[config.mk]
export PLATFORM = asap7
export DESIGN_NAME = oam_line_scanner
export DESIGN_NICKNAME = d
export VERILOG_FILES = /design/src/rtl/oam_line_scanner_pkg.sv /design/src/rtl/oam_line_hit.sv /design/src/rtl/oam_line_scanner.sv
export SDC_FILE = /design/constraint.sdc
export NUM_CORES = 1
export LEC_CHECK = 0
export ABC_AREA = 1
export BUFFER_PORTS_ARGS = -buffer_cell BUFx2_ASAP7_75t_R
export CAP_MARGIN = 5
export CORE_UTILIZATION = 44
export CORNER = TC
export CTS_CLUSTER_SIZE = 40
export DETAILED_ROUTE_END_ITERATION = 10
export GPL_TIMING_DRIVEN = 0
export HOLD_SLACK_MARGIN = 8.0
export PLACE_DENSITY = 0.69
export SYNTH_ARGS = -nofsm -noshare
export SYNTH_HDL_FRONTEND = slang
export SYNTH_SLANG_ARGS = --single-unit
[constraint.sdc]
# times in ps, capacitances in fF
create_clock -name clk -period 550 [get_ports clk]
set_clock_uncertainty 15 [all_clocks]
set_input_delay 82.5 -clock clk [delete_from_list [all_inputs] [get_ports clk]]
set_output_delay 82.5 -clock clk [all_outputs]
set_load 1 [all_outputs]
[src/rtl/oam_line_scanner_pkg.sv]
// Shared video types for the OAM line scanner: list capacity, Y offset,
// sprite heights, the selected-slot record and the scanner state encoding.
package oam_line_scanner_pkg;

    localparam int OAM_MAX_PER_LINE = 10;
    localparam int OAM_Y_OFFSET     = 16;
    localparam int OAM_H_SHORT      = 8;
    localparam int OAM_H_TALL       = 16;

    typedef struct packed {
        logic [5:0] index;
        logic [7:0] XPosition;
    } SpriteSlot;

    typedef enum logic [1:0] {
        ST_IDLE,
        ST_SCAN,
        ST_FLUSH,
        ST_DONE
    } scan_state_t;

endpackage

[src/rtl/oam_line_hit.sv]
// Y-range test for one OAM entry against the current LCD line. Everything is
// widened to 9 bits so ly+16 and oam_y+h never wrap.
module oam_line_hit
    import oam_line_scanner_pkg::*;
(
    input  logic [7:0] ly,
    input  logic [7:0] oam_y,
    input  logic       tall,
    output logic       hit
);

    logic [8:0] line_pos;
    logic [8:0] y_top;
    logic [8:0] y_end;

    // Sprite covers screen rows [oam_y-16, oam_y-16+h); compare in offset space.
    always_comb begin
        line_pos = {1'b0, ly} + 9'(OAM_Y_OFFSET);
        y_top    = {1'b0, oam_y};
        y_end    = y_top + (tall ? 9'(OAM_H_TALL) : 9'(OAM_H_SHORT));
        hit      = (line_pos >= y_top) && (line_pos < y_end);
    end

endmodule

[src/rtl/oam_line_scanner.sv]
// OAM line scanner: walks all OAM entries once per start, selects the sprites
// that overlap the latched line and records up to MAX_PER_LINE of them.
// Build option OAM_XSORT_EN keeps the list sorted by X (stable); without it the
// list is in OAM index order. Timing is identical in both builds.
module oam_line_scanner
    import oam_line_scanner_pkg::*;
#(
    parameter  int NUM_SPRITES  = 40,
    parameter  int MAX_PER_LINE = OAM_MAX_PER_LINE,
    localparam int IDX_W        = $clog2(NUM_SPRITES),
    localparam int CNT_W        = $clog2(MAX_PER_LINE + 1)
) (
    input  logic                                   clk,
    input  logic                                   reset,
    input  logic                                   start,
    input  logic [7:0]                             ly,
    input  logic                                   tall,
    output logic [IDX_W-1:0]                       oam_idx,
    input  logic [7:0]                             oam_y,
    input  logic [7:0]                             oam_x,
    output logic                                   busy,
    output logic                                   done,
    output logic [CNT_W-1:0]                       sel_count,
    output logic [MAX_PER_LINE-1:0][IDX_W-1:0]     sel_idx,
    output logic [MAX_PER_LINE-1:0][7:0]           sel_x
);

    scan_state_t state, state_next;

    logic                                 accept;
    logic                                 last_addr;
    logic [7:0]                           ly_q;
    logic                                 tall_q;
    logic                                 vld_p1;
    logic [IDX_W-1:0]                     idx_p1;
    logic                                 hit;
    logic                                 take;
    logic [CNT_W-1:0]                     pos;
    logic [MAX_PER_LINE-1:0][IDX_W-1:0]   idx_next;
    logic [MAX_PER_LINE-1:0][7:0]         x_next;

    assign accept    = (state == ST_IDLE) && start;
    assign last_addr = (oam_idx == IDX_W'(NUM_SPRITES - 1));
    assign take      = vld_p1 && hit && (sel_count < CNT_W'(MAX_PER_LINE));

    // State register.
    always_ff @(posedge clk) begin
        if (reset) state <= ST_IDLE;
        else       state <= state_next;
    end

    // Next-state and status outputs.
    always_comb begin
        state_next = state;
        busy       = 1'b0;
        done       = 1'b0;
        case (state)
            ST_IDLE:  if (start) state_next = ST_SCAN;
            ST_SCAN: begin
                busy = 1'b1;
                if (last_addr) state_next = ST_FLUSH;
            end
            ST_FLUSH: begin
                busy       = 1'b1;
                state_next = ST_DONE;
            end
            ST_DONE: begin
                done       = 1'b1;
                state_next = ST_IDLE;
            end
            default:  state_next = ST_IDLE;
        endcase
    end

    // Address counter and evaluation-valid flag (stage 0 -> stage 1).
    always_ff @(posedge clk) begin
        if (reset) begin
            oam_idx <= '0;
            vld_p1  <= 1'b0;
        end else begin
            vld_p1 <= (state == ST_SCAN);
            if (state == ST_SCAN) oam_idx <= last_addr ? '0 : oam_idx + 1'b1;
        end
    end

    // Line parameters captured at start; entry index follows the read latency.
    always_ff @(posedge clk) begin
        idx_p1 <= oam_idx;
        if (accept) begin
            ly_q   <= ly;
            tall_q <= tall;
        end
    end

    oam_line_hit u_hit (
        .ly    (ly_q),
        .oam_y (oam_y),
        .tall  (tall_q),
        .hit   (hit)
    );

    // Insertion slot: after every entry with X <= new X keeps the sort stable.
    always_comb begin
`ifdef OAM_XSORT_EN
        pos = '0;
        for (int j = 0; j < MAX_PER_LINE; j++) begin
            if ((CNT_W'(j) < sel_count) && (sel_x[j] <= oam_x)) pos = pos + 1'b1;
        end
`else
        pos = sel_count;
`endif
    end

    // List after inserting the current entry at pos, shifting the tail up.
    always_comb begin
        idx_next = sel_idx;
        x_next   = sel_x;
        for (int j = 0; j < MAX_PER_LINE; j++) begin
            if (CNT_W'(j) == pos) begin
                idx_next[j] = idx_p1;
                x_next[j]   = oam_x;
            end else if (CNT_W'(j) > pos) begin
                idx_next[j] = sel_idx[(j > 0) ? j - 1 : 0];
                x_next[j]   = sel_x[(j > 0) ? j - 1 : 0];
            end
        end
    end

    // Selected-sprite list; cleared on reset and on every accepted start.
    always_ff @(posedge clk) begin
        if (reset || accept) begin
            sel_count <= '0;
            sel_idx   <= '0;
            sel_x     <= '0;
        end else if (take) begin
            sel_count <= sel_count + 1'b1;
            sel_idx   <= idx_next;
            sel_x     <= x_next;
        end
    end

endmodule

-- Yosys cells after proc, flatten, opt, wreduce, memory -nomap -nowiden
Cells that the tools add are included.
- register bits: 168
- input port bits: 28
- output and inout bits: 152
- word-level logic and storage cells: 129
- $add $sub $neg: 4
- magnitude comparators: 12
- equality and inequality tests: 15
- multiplexer cells: 43
- reduce and logical (&&, ||, !) cells: 28
- operator list (kind ; count):
    $mux 8 ; 18
    $mux 6 ; 19
    $reduce_and 2->1 ; 11
    $reduce_bool 2->1 ; 9
    $eq 3x4->1 const A ; 4
    $gt 3x4->1 const A ; 4
    $add 8x5->9 const B ; 1
    $add 8x9->9 ; 1
    $ge 9x8->1 ; 1
    $lt 9x9->1 ; 1
    $eq 2x4->1 const A ; 2
    $eq 4x4->1 const A ; 2
    $gt 2x4->1 const A ; 2
    $gt 4x4->1 const A ; 2
    $pmux 2 s4 ; 1
    $add 6x1->6 const B ; 1
    $eq 6x6->1 const B ; 1
    $mux 5 ; 1
    $add 4x1->4 const B ; 1
    $eq 1x4->1 const A ; 1
    $eq 2x2->1 const B ; 2
    $gt 1x4->1 const A ; 1
    $logic_and 1x1->1 ; 4
    $logic_not 4->1 ; 1
    other kinds (8) ; 11

-- Logic depth before layout (Yosys ltp)
Gate-level depths: netlist of run 1.
- depth in word-level cells: 7
- gate-level depth with buffers: 14
- mapped depth without buffers: 11

-- By module
A second synthesis of run 1 with hierarchy kept.
- cells, all modules: 1305
- area total of the unflattened synthesis: 158.499 um2
- modules (own cells, without submodules) (module ; instances ; cells each ; area an instance (um2)):
    oam_line_scanner ; 1 ; 1226 ; 149.999
    oam_line_hit ; 1 ; 79 ; 8.500

-- Least setup slack after synthesis of run 1
Ideal clock, no wire load.
- kind: reg2reg
- from: reg ly_q[4]
- to: reg sel_idx[30] in the netlist's numbering
- library setup time: 21.5 ps
- arrival time: 393.8 ps
- data required time: 513.5 ps
- slack: 119.7 ps
- stages on the path, launching flop included: 15
- buffers on the path: 3
- clock period less this slack: 430.3 ps
- cells stage by stage: DFFHQNx1 BUFx6f NOR2x2 AND2x2 FAx1 NOR2x1 OAI21x1 NOR3x1 OAI21x1 INVx3 NAND3x1 BUFx3 BUFx4f OAI21x1 AOI21x1
- longest elaborated chain between the ends: 6
- elaborated cells between the ends (all ways): 7
- those cells by class: add/sub (1); order compare (2); reduce/logical (4)
- ends and longest elaborated chain (element ; RTL line ; source):
    from (decl) ; oam_line_scanner.sv:32 ; logic [7:0] ly_q;
    from (signal assigned) ; oam_line_scanner.sv:90 ; ly_q <= ly;
    $add 8x5->9 * ; oam_line_hit.sv:18 ; line_pos = {1'b0, ly} + 9'(OAM_Y_OFFSET);
    $ge 9x8->1 or $lt 9x9->1 (tied branches) ; oam_line_hit.sv:21 ; hit = (line_pos >= y_top) && (line_pos < y_end);
    $logic_and 1x1->1 * ; oam_line_hit.sv:21 ;
    $logic_and 1x1->1 * (2 in a row) ; oam_line_scanner.sv:44 ; assign take = vld_p1 && hit && (sel_count < CNT_W'(MAX_PER_LINE));
    $reduce_and 2->1 (no line) * ; - ;
    to (signal assigned) ; oam_line_scanner.sv:137 ; sel_idx <= idx_next;
    to (decl) ; oam_line_scanner.sv:24 ; output logic [MAX_PER_LINE-1:0][IDX_W-1:0] sel_idx,
Mark *: on every way between the ends. The rest lies on a longest branch, timed or not.
A chain may end at the register's enable or synchronous reset.

-- Worst setup path after layout of run 1
- from: reg ly_q[4]
- to: reg sel_idx[36] in the netlist's numbering
Same word-level chain as after synthesis.

==> impl_metrics.yaml, run 1 <==
placement:
  dp_slack_ps: 80.4
  dpl.hpwl_um: 3150
  place_congestion: 0.593
  portBuffers: 176
  place_inst: 1605
worst_setup_path:
  path_max_fanout: 10
  cp.required_ps: 605
  cp-end-kind: "flip-flop"
  path_class: "flip-flop to flip-flop"
  critPathArrivalTime_ps: 522
  crit_path_start_kind: "flip-flop"
route:
  via_per_inst: 7.12
  wire_per_inst_um: 2.36
  drc: 0
  ant_nets: 0
  wirelength_um: 3890
  drt-pass1-iter-count: 6
  drt_iter0_drc: 263
  routed-via-count: 11700
cts:
  clock_latency_ps: 87
  cts_sinks: 168
  cts_tree: "built"
  cts_root_buffer: "BUFx4"
  cts_buffer_depth: 2
  h-tree-depth: 4
  postCtsSetupRepairBufs: 0
  clk_pin_slew_ps: 18
  cts_made_buffers: 17
sta:
  setup_slack_ps: 83.4
  hold-worst-slack_ps: 17.8
  fmax_mhz: 2140
  finalMaxSlewViolations: 0
  worstMarginPinSlew_ps: 116
  layout_min_cycle_time_ps: 467
  rsz0062_at_grt: "no"
  hold_viol: 0
  tns_ps: 0
  slew_headroom_pct: 63.8
  fin_crit_sh_pct: 84.8
  setup_viol: 0
layout:
  fillers: 1929
  fin_cells: 1648
  n_antenna_cell: 0
  drive_gt1_share_pct: 23.3
  finalNetCount: 1528
  layout.cells.most_common: "BUFx2"
  syn_to_final_growth_pct: 15.9
  final_cell_mix: "BUFx2 (266), AO21x1 (213), NOR2x1 (203)"
yosys:
  synth_seq_cells: 168
  ys_types: 32
  synth_area_per_cell_um2: 0.118
  syn_area_um2: 153
  syn_nets: 1322
  yosysSeqAreaShare_pct: 32.1
  synth_cells: 1293
  ys_warn_count: 1
global_route:
  grt_max_degree: 17
  grt_util_all_layers_pct: 11.0
  gr-total-overflow: 0
  grt_pass1_wl_um: 5860
  grt_pass1_vias: 10800
floorplanning:
  start_util_pct: 44.7
  die_w_um: 20.6
  die_area_um2: 425
  io_pins: 180
  coreArea_um2: 341
  die_h_um: 20.6
  rows: 68
power:
  p_per_area_nw_per_um2: 5710
  peakVddDrop_uv: 2620
  p_leak_nw: 173
status:
  outcome: "completed"
worst_hold_path:
  hold_class: "primary input to flip-flop"
run:
  max_cap_viol_count: 0
[critical path, cell delays in order, from the launching register on]
cell and delay (ps):
DFFHQNx1 53, BUFx6f 26, NOR2x2 16, AND2x2 29, FAx1 46, NOR2x1 22
OAI21x1 15, NOR3x1 21, OAI21x1 49, INVx3 27, NAND3x1 25, BUFx3 34
BUFx4f 34, OAI21x1 15, AOI21x1 13
[power by group]
part	switching, W	internal [W]
Clock	0.000153	0.000242
Sequential	0.0000111	0.000383
Combinational	0.000145	0.0000754
Total	0.000309	0.000700
[path summary, 6_finish.rpt]
path | start | to | slack, ps | cells after the start
max reg2reg | ly_q[4] | sel_idx[36] | 83 | 14
max | ly_q[4] | sel_idx[36] | 83 | 14
min | ly[0] | ly_q[0] | 18 | 3
min reg2reg | sel_idx[58] | sel_idx[58] | 37 | 1
[area by class of cell]
cell class / instances / area (um^2) / area share (%)
Clock buffer: 25 / 6.04 / 3.41
Timing Repair Buffer: 187 / 13.6 / 7.71
Buffer: 97 / 8.00 / 4.52
Inverter: 200 / 8.81 / 4.98
Sequential cell: 168 / 49.0 / 27.7
Tap cell: 136 / 3.97 / 2.24
Multi-Input combinational cell: 828 / 86.8 / 49.1
Clock inverter: 7 / 0.685 / 0.387
[cells in the mapped netlist, drive strengths merged]
master | count | area (um^2)
AND4 | 1 | 0.102
OA21 | 4 | 0.408
AOI21 | 128 | 14.9
XNOR2 | 1 | 0.160
AOI22 | 1 | 0.146
FA | 1 | 0.204
NOR3 | 6 | 1.22
AO21 | 213 | 18.6
OAI21 | 86 | 10.0
AND2 | 13 | 1.14
AND3 | 27 | 2.36
NOR2 | 205 | 18.1
NAND2 | 23 | 2.01
XOR2 | 10 | 1.60
AO22 | 1 | 0.131
OR4 | 28 | 2.86
INV | 200 | 8.81
OR3 | 2 | 0.175
NAND3 | 77 | 12.5
OAI22 | 1 | 0.146
DFFHQN | 168 | 49.0
BUF | 97 | 8.00
[flip-flops by register name, indices dropped and copies added (netlist names)]
| register | cells |
|---|---|
| vld_p1 | 1 |
| state | 2 |
| sel_idx | 60 |
| tall_q | 1 |
| oam_idx | 6 |
| ly_q | 8 |
| sel_count | 4 |
| idx_p1 | 6 |
| sel_x | 80 |
[kinds of logic (layout without fill, tap and decap cells)]
group	Yosys count	after routing	synth area share (%)
AND/OR/NAND/NOR	382	382	26.5
AO/OA/AOI/OAI	434	434	29.1
XOR/XNOR	11	11	1.16
adder cells (fa/ha/maj)	1	1	0.134
flip-flops	168	168	32.1
buffers and inverters	297	516	11.0
[stage by stage]
stage | power [W] | utilization [%] | instance area (um^2)
final | 0.00101 | 51.9 | 177
after global routing | 0.00103 | 51.9 | 177
after CTS | 0.00101 | 51.9 | 177
after detailed placement | 0.000627 | 49.7 | 169
after global placement | 0.000625 | 49.7 | 169
after floorplan | 0.000588 | - | 153
[routing by layer]
metal  global-route usage [%]  vias to the layer above  routed length [um]
M7                          0                        -                   0
M6                          0                        0                   0
M5                       2.96                        0                 114
M4                       2.80                      115                 423
M3                       21.8                      744                1870
M2                       25.9                     6270                1480
M1                          -                     4608                   -
[timing repair]
| item | 4_1_cts | 5_1_grt |
|---|---|---|
| gates resized for setup | 0 | 0 |
| endpoints found under the hold margin | 10 | 0 |
| hold buffers | 11 | 0 |
Note: power is estimated with default switching activity, not from simulation.
==> inputs of run 2 (changes only) <==
ABC_AREA = 0   (was 1)
PLACE_DENSITY = 0.72   (was 0.69)
clock period = 420 ps   (was 550 ps; I/O delays follow)
==> impl_metrics.yaml, run 2 <==
floorplanning:
  start_util_pct: 44.8
  coreArea_um2: 311
  die_w_um: 19.8
  die_h_um: 19.8
  die_area_um2: 392
  rows: 65
  io_pins: 180
layout:
  fin_cells: 1540
  layout.cells.most_common: "BUFx2"
  top_register: "sel_x"
  largest_reg_flops: 80
  reg_top3: "sel_x (80), sel_idx (60), ly_q (8)"
  drive_gt1_share_pct: 46.7
  fillers: 1639
  finalNetCount: 1426
  final_cell_mix: "BUFx2 (271), OA211x2 (177), INVx1 (169)"
  syn_to_final_growth_pct: 20.9
  n_antenna_cell: 0
power:
  peakVddDrop_uv: 3170
  p_per_area_nw_per_um2: 7330
  p_leak_nw: 184
placement:
  dp_slack_ps: -57.8
  portBuffers: 170
  place_congestion: 0.624
  dpl.hpwl_um: 3000
  place_inst: 1467
yosys:
  synth_xor_area_share_pct: 1.05
  synth_seq_cells: 168
  synthSimpleGateAreaFrac_pct: 19.9
  synth-async-reset-ratio_pct: 0
  ys_warn_count: 1
  synth_area_per_cell_um2: 0.119
  synth_top_area_cell: "DFFHQNx1"
  synth_top_area_share_pct: 35.2
  synth.most_common_cell: "OA211x2"
  synth_area_leaders: "DFFHQNx1 (35%), OA211x2 (15%), AO21x1 (7.7%)"
  yosysSeqAreaShare_pct: 35.2
  synth_compound_area_share_pct: 31.1
  ys_types: 38
  synth_comb_area_leader: "compound AO/OA/AOI/OAI gates"
  synth_fa_ha_area_share_pct: 0.335
  syn_nets: 1196
  syn_area_um2: 139
  synth_commonest_cells: "OA211x2 (177), INVx1 (170), DFFHQNx1 (168), AO21x1 (122), BUFx2 (88)"
  yosys_most_used_dff: "DFFHQNx1"
  synth_cells: 1167
route:
  wire_per_inst_um: 2.55
  drc: 0
  routed-via-count: 11800
  via_per_inst: 7.68
  drt_iter0_drc: 319
  wirelength_um: 3920
  drt-pass1-iter-count: 4
  ant_nets: 0
worst_setup_path:
  r2r_start: "ly_q[4]"
  r2r_setup_slack_ps: -16
  crit_path_start_kind: "flip-flop"
  cp.required_ps: 484
  critical_path.startpoint: "ly_q[4]"
  r2r_end: "sel_x[44]"
  worstRegToRegCells: 10
  critPathArrivalTime_ps: 500
  path_class: "flip-flop to flip-flop"
  cp-end-kind: "flip-flop"
  path_max_fanout: 8
global_route:
  grt_max_degree: 18
  grt_util_all_layers_pct: 11.9
  grt_pass1_wl_um: 5750
  gr-total-overflow: 0
  grt_pass1_vias: 10400
cts:
  clk_pin_slew_ps: 20
  cts_made_buffers: 17
  cts_tree: "built"
  cts_root_buffer: "BUFx4"
  h-tree-depth: 4
  clock_latency_ps: 89
  cts_sinks: 168
  cts_buffer_depth: 2
sta:
  tns_ps: -464
  fmax_mhz: 2290
  slew_headroom_pct: 77.1
  setup_slack_ps: -16.0
  rsz0062_at_grt: "yes"
  fin_crit_sh_pct: 104
  layout_min_cycle_time_ps: 436
  setup_viol: 73
  worstMarginPinSlew_ps: 73.4
  finalMaxSlewViolations: 0
  hold_viol: 0
worst_hold_path:
  worstHoldStart: "oam_x[7]"
  holdPathEnd: "sel_x[7]"
  hold_class: "primary input to flip-flop"
  hold_depth: 3
status:
  outcome: "finished, violations left"
  violations: "setup timing"
run:
  max_cap_viol_count: 0
run 2: how the worst max path moves through the flow:
| stage | end | slack (ps) | cells past startpoint |
|---|---|---|---|
| 2_1_floorplan | sel_idx[53] | -29 | 13 |
| 3_3_place_gp | sel_x[20] | -57 | 12 |
| 3_5_place_dp | sel_x[20] | -58 | 12 |
| 4_1_cts | sel_x[43] | -32 | 11 |
| 5_1_grt | sel_x[44] | -29 | 10 |
| 6_report | sel_x[44] | -16 | 10 |
run 2: kinds of logic after synthesis:
logic type | Yosys count
compound gates | 389
simple gates | 309
buf+inv | 289
flops | 168
xor+xnor | 9
fa+ha+maj | 3
run 2: timing repair:
item	CTS	global route
endpoints found under the setup margin	140	144
setup buffers	14	3
resized for setup	37	10
hold buffers	19	1
hold endpoints to repair	10	1
pin swaps	34	22
gates cloned	8	1
run 2: worst max-delay path, cell delays in order, from the launching register on:
cell	delay, ps
DFFHQNx1	54
OR3x1	37
INVx1	16
FAx1	42
OR3x1	35
OR3x1	29
OA211x2	47
OR3x2	57
BUFx6f	28
OR3x1	29
OA211x2	36
run 2: power breakdown:
group / leakage (nW) / switching, W / internal [W]
logic: 139 / 0.000161 / 0.000142
clock network: 7.67 / 0.000216 / 0.000214
registers: 36.9 / 0.00000912 / 0.000492
total: 184 / 0.000386 / 0.000848
run 2: stage by stage:
step,hold WS (ps),power [W],utilization (%),area (um^2)
CTS,8.07,0.00123,54.0,168
finish,9.43,0.00123,54.1,168
global route,8.05,0.00126,54.1,168
global placement,42.6,0.000768,50.2,156
floorplan,42.2,0.000722,-,140
detailed placement,43.2,0.000770,50.2,156
run 2: area by class of cell:
| cell class | instances | area, um^2 | area share (%) |
|---|---|---|---|
| multi-input combinational | 710 | 73.2 | 43.5 |
| sequential | 168 | 49.0 | 29.1 |
| timing repair buffer | 215 | 17.1 | 10.2 |
| tap | 130 | 3.79 | 2.25 |
| clock buffer | 19 | 3.88 | 2.30 |
| clock inverter | 13 | 3.31 | 1.97 |
| inverter | 171 | 7.51 | 4.46 |
| buffer | 114 | 10.5 | 6.25 |
run 2: metal layers:
| layer | global-route usage, % | wire [um] | vias up |
|---|---|---|---|
| M1 | - | - | 4436 |
| M7 | 0 | 0 | - |
| M6 | 0 | 0 | 0 |
| M2 | 27.2 | 1440 | 6342 |
| M3 | 24.1 | 1880 | 913 |
| M5 | 2.55 | 121 | 0 |
| M4 | 3.84 | 485 | 140 |
==> inputs of run 3 (changes only) <==
SYNTH_HIERARCHICAL = 1   (was unset)
SYNTH_MINIMUM_KEEP_SIZE = 0   (was unset)
==> impl_metrics.yaml, run 3 <==
floorplanning:
  die_h_um: 19.5
  coreArea_um2: 302
  io_pins: 180
  start_util_pct: 44.8
  die_area_um2: 382
  rows: 64
  die_w_um: 19.5
sta:
  setup_slack_ps: -25.8
  hold-worst-slack_ps: 14.8
  rsz0062_at_grt: "yes"
  setup_viol: 138
  hold_viol: 0
  fin_crit_sh_pct: 106
  slew_headroom_pct: 75.8
  layout_min_cycle_time_ps: 446
  tns_ps: -2304
  worstMarginPinSlew_ps: 77.6
  fmax_mhz: 2240
  finalMaxSlewViolations: 0
yosys:
  synth_seq_cells: 168
  yosysSeqAreaShare_pct: 36.2
  synth_cells: 1107
  syn_area_um2: 135
  synth.most_common_cell: "INVx1"
  synth_area_per_cell_um2: 0.122
  yosys_most_used_dff: "DFFHQNx1"
  synth-async-reset-ratio_pct: 0
  synth_top_area_share_pct: 36.2
  synth_top_area_cell: "DFFHQNx1"
  ys_warn_count: 33
  synth_commonest_cells: "INVx1 (188), DFFHQNx1 (168), AO21x1 (118), OA21x2 (80), NAND2x1 (68)"
  syn_nets: 1136
  ys_types: 45
  synth_area_leaders: "DFFHQNx1 (36%), AO21x1 (7.6%), INVx1 (6.1%)"
route:
  drt-pass1-iter-count: 4
  drc: 0
  wire_per_inst_um: 2.36
  wirelength_um: 3530
  drt_iter0_drc: 171
  via_per_inst: 7.41
  ant_nets: 0
  routed-via-count: 11100
worst_setup_path:
  cp.required_ps: 476
  worstRegToRegCells: 15
  r2r_start: "ly_q[4]"
  r2r_setup_slack_ps: -26
  critPathArrivalTime_ps: 502
  path_class: "flip-flop to flip-flop"
  r2r_end: "sel_x[3]"
  path_max_fanout: 9
  crit_path_start_kind: "flip-flop"
  cp-end-kind: "flip-flop"
layout:
  layout.cells.most_common: "BUFx2"
  n_antenna_cell: 0
  reg_top3: "sel_x (80), sel_idx (60), ly_q (8)"
  finalNetCount: 1385
  final_cell_mix: "BUFx2 (254), INVx1 (181), DFFHQNx1 (168)"
  fin_cells: 1497
  top_register: "sel_x"
  drive_gt1_share_pct: 42.0
  largest_reg_flops: 80
  syn_to_final_growth_pct: 23.5
placement:
  portBuffers: 169
  dp_slack_ps: -75.1
  place_inst: 1404
  dpl.hpwl_um: 2730
  place_congestion: 0.596
status:
  outcome: "finished, violations left"
  violations: "setup timing"
worst_hold_path:
  hold_depth: 4
  holdPathEnd: "ly_q[4]"
  hold_class: "primary input to flip-flop"
  worstHoldStart: "ly[4]"
cts:
  clk_pin_slew_ps: 18
  cts_sinks: 168
  cts_tree: "built"
  cts_made_buffers: 17
  cts_buffer_depth: 2
  clock_latency_ps: 88
  h-tree-depth: 4
  cts_root_buffer: "BUFx4"
power:
  p_leak_nw: 182
  peakVddDrop_uv: 3140
  finalPower_w: 0.00118
  p_per_area_nw_per_um2: 7050
global_route:
  grt_pass1_wl_um: 5300
  grt_util_all_layers_pct: 11.0
  gr-total-overflow: 0
  grt_pass1_vias: 10300
  grt_max_degree: 17
run:
  max_cap_viol_count: 0
## run 3: kinds of logic after synthesis
group | after synthesis | synth area share, %
AO/OA/AOI/OAI | 360 | 29.5
AND/OR/NAND/NOR | 266 | 19.4
flip-flops | 168 | 36.2
XOR/XNOR | 11 | 1.31
buffers and inverters | 299 | 13.2
adder cells (fa/ha/maj) | 3 | 0.344
## run 3: timing repair
item,CTS,global route
endpoints found under the setup margin,144,144
hold endpoints to repair,26,0
hold buffers,29,0
gates resized for setup,37,21
pin swaps,26,15
gates cloned,8,1
setup buffers,19,10
## run 3: worst max-delay path by stage
stage	depth (start not counted)	slack, ps	end	startpoint
finish	15	-26	sel_x[3]	ly_q[4]
global route	15	-38	sel_x[3]	ly_q[4]
CTS	16	-48	sel_x[44]	ly_q[4]
detailed placement	16	-75	sel_x[44]	ly_q[5]
global placement	16	-73	sel_x[44]	ly_q[5]
floorplan	16	-44	sel_x[40]	ly_q[5]
## run 3: cell type report
class                      count  area [um^2]
buffer                        99         10.3
clock buffer                  21         4.43
clock inverter                11         2.22
fill                        1613          135
inverter                     194         8.75
multi-input combinational    640         69.8
sequential                   168         49.0
tap                          128         3.73
timing repair buffer         235         18.9
timing repair inverter         1        0.117
## run 3: power breakdown
part           switching (W)  internal (W)
sequential         0.0000110      0.000497
combinational       0.000116      0.000111
clock               0.000207      0.000237
## run 3: worst max-delay path, cell delays in order, from the launching register on
cell and delay [ps]:
DFFHQNx1 58, INVx2 17, BUFx3 31, INVx2 22, AO22x1 31, AO21x1 22
AOI211x1 15, OA211x2 29, OA221x2 24, BUFx6f 22, INVx6 10, OR4x1 41
BUFx6f 25, BUFx12f 20, NAND2x1 10, OA211x2 28
## run 3: stage by stage
step	cell area, um^2	utilization (%)
global route	167	55.3
floorplan	137	-
detailed placement	153	50.6
CTS	166	54.9
global placement	153	50.6
finish	167	55.3
## run 3: per-layer routing
metal	vias to the layer above	wire [um]	global-route usage [%]
M2	5971	1220	22.5
M6	0	0	0
M4	119	370	3.30
M5	0	98	2.47
M3	711	1840	24.6
M1	4297	-	-
M7	-	0	0
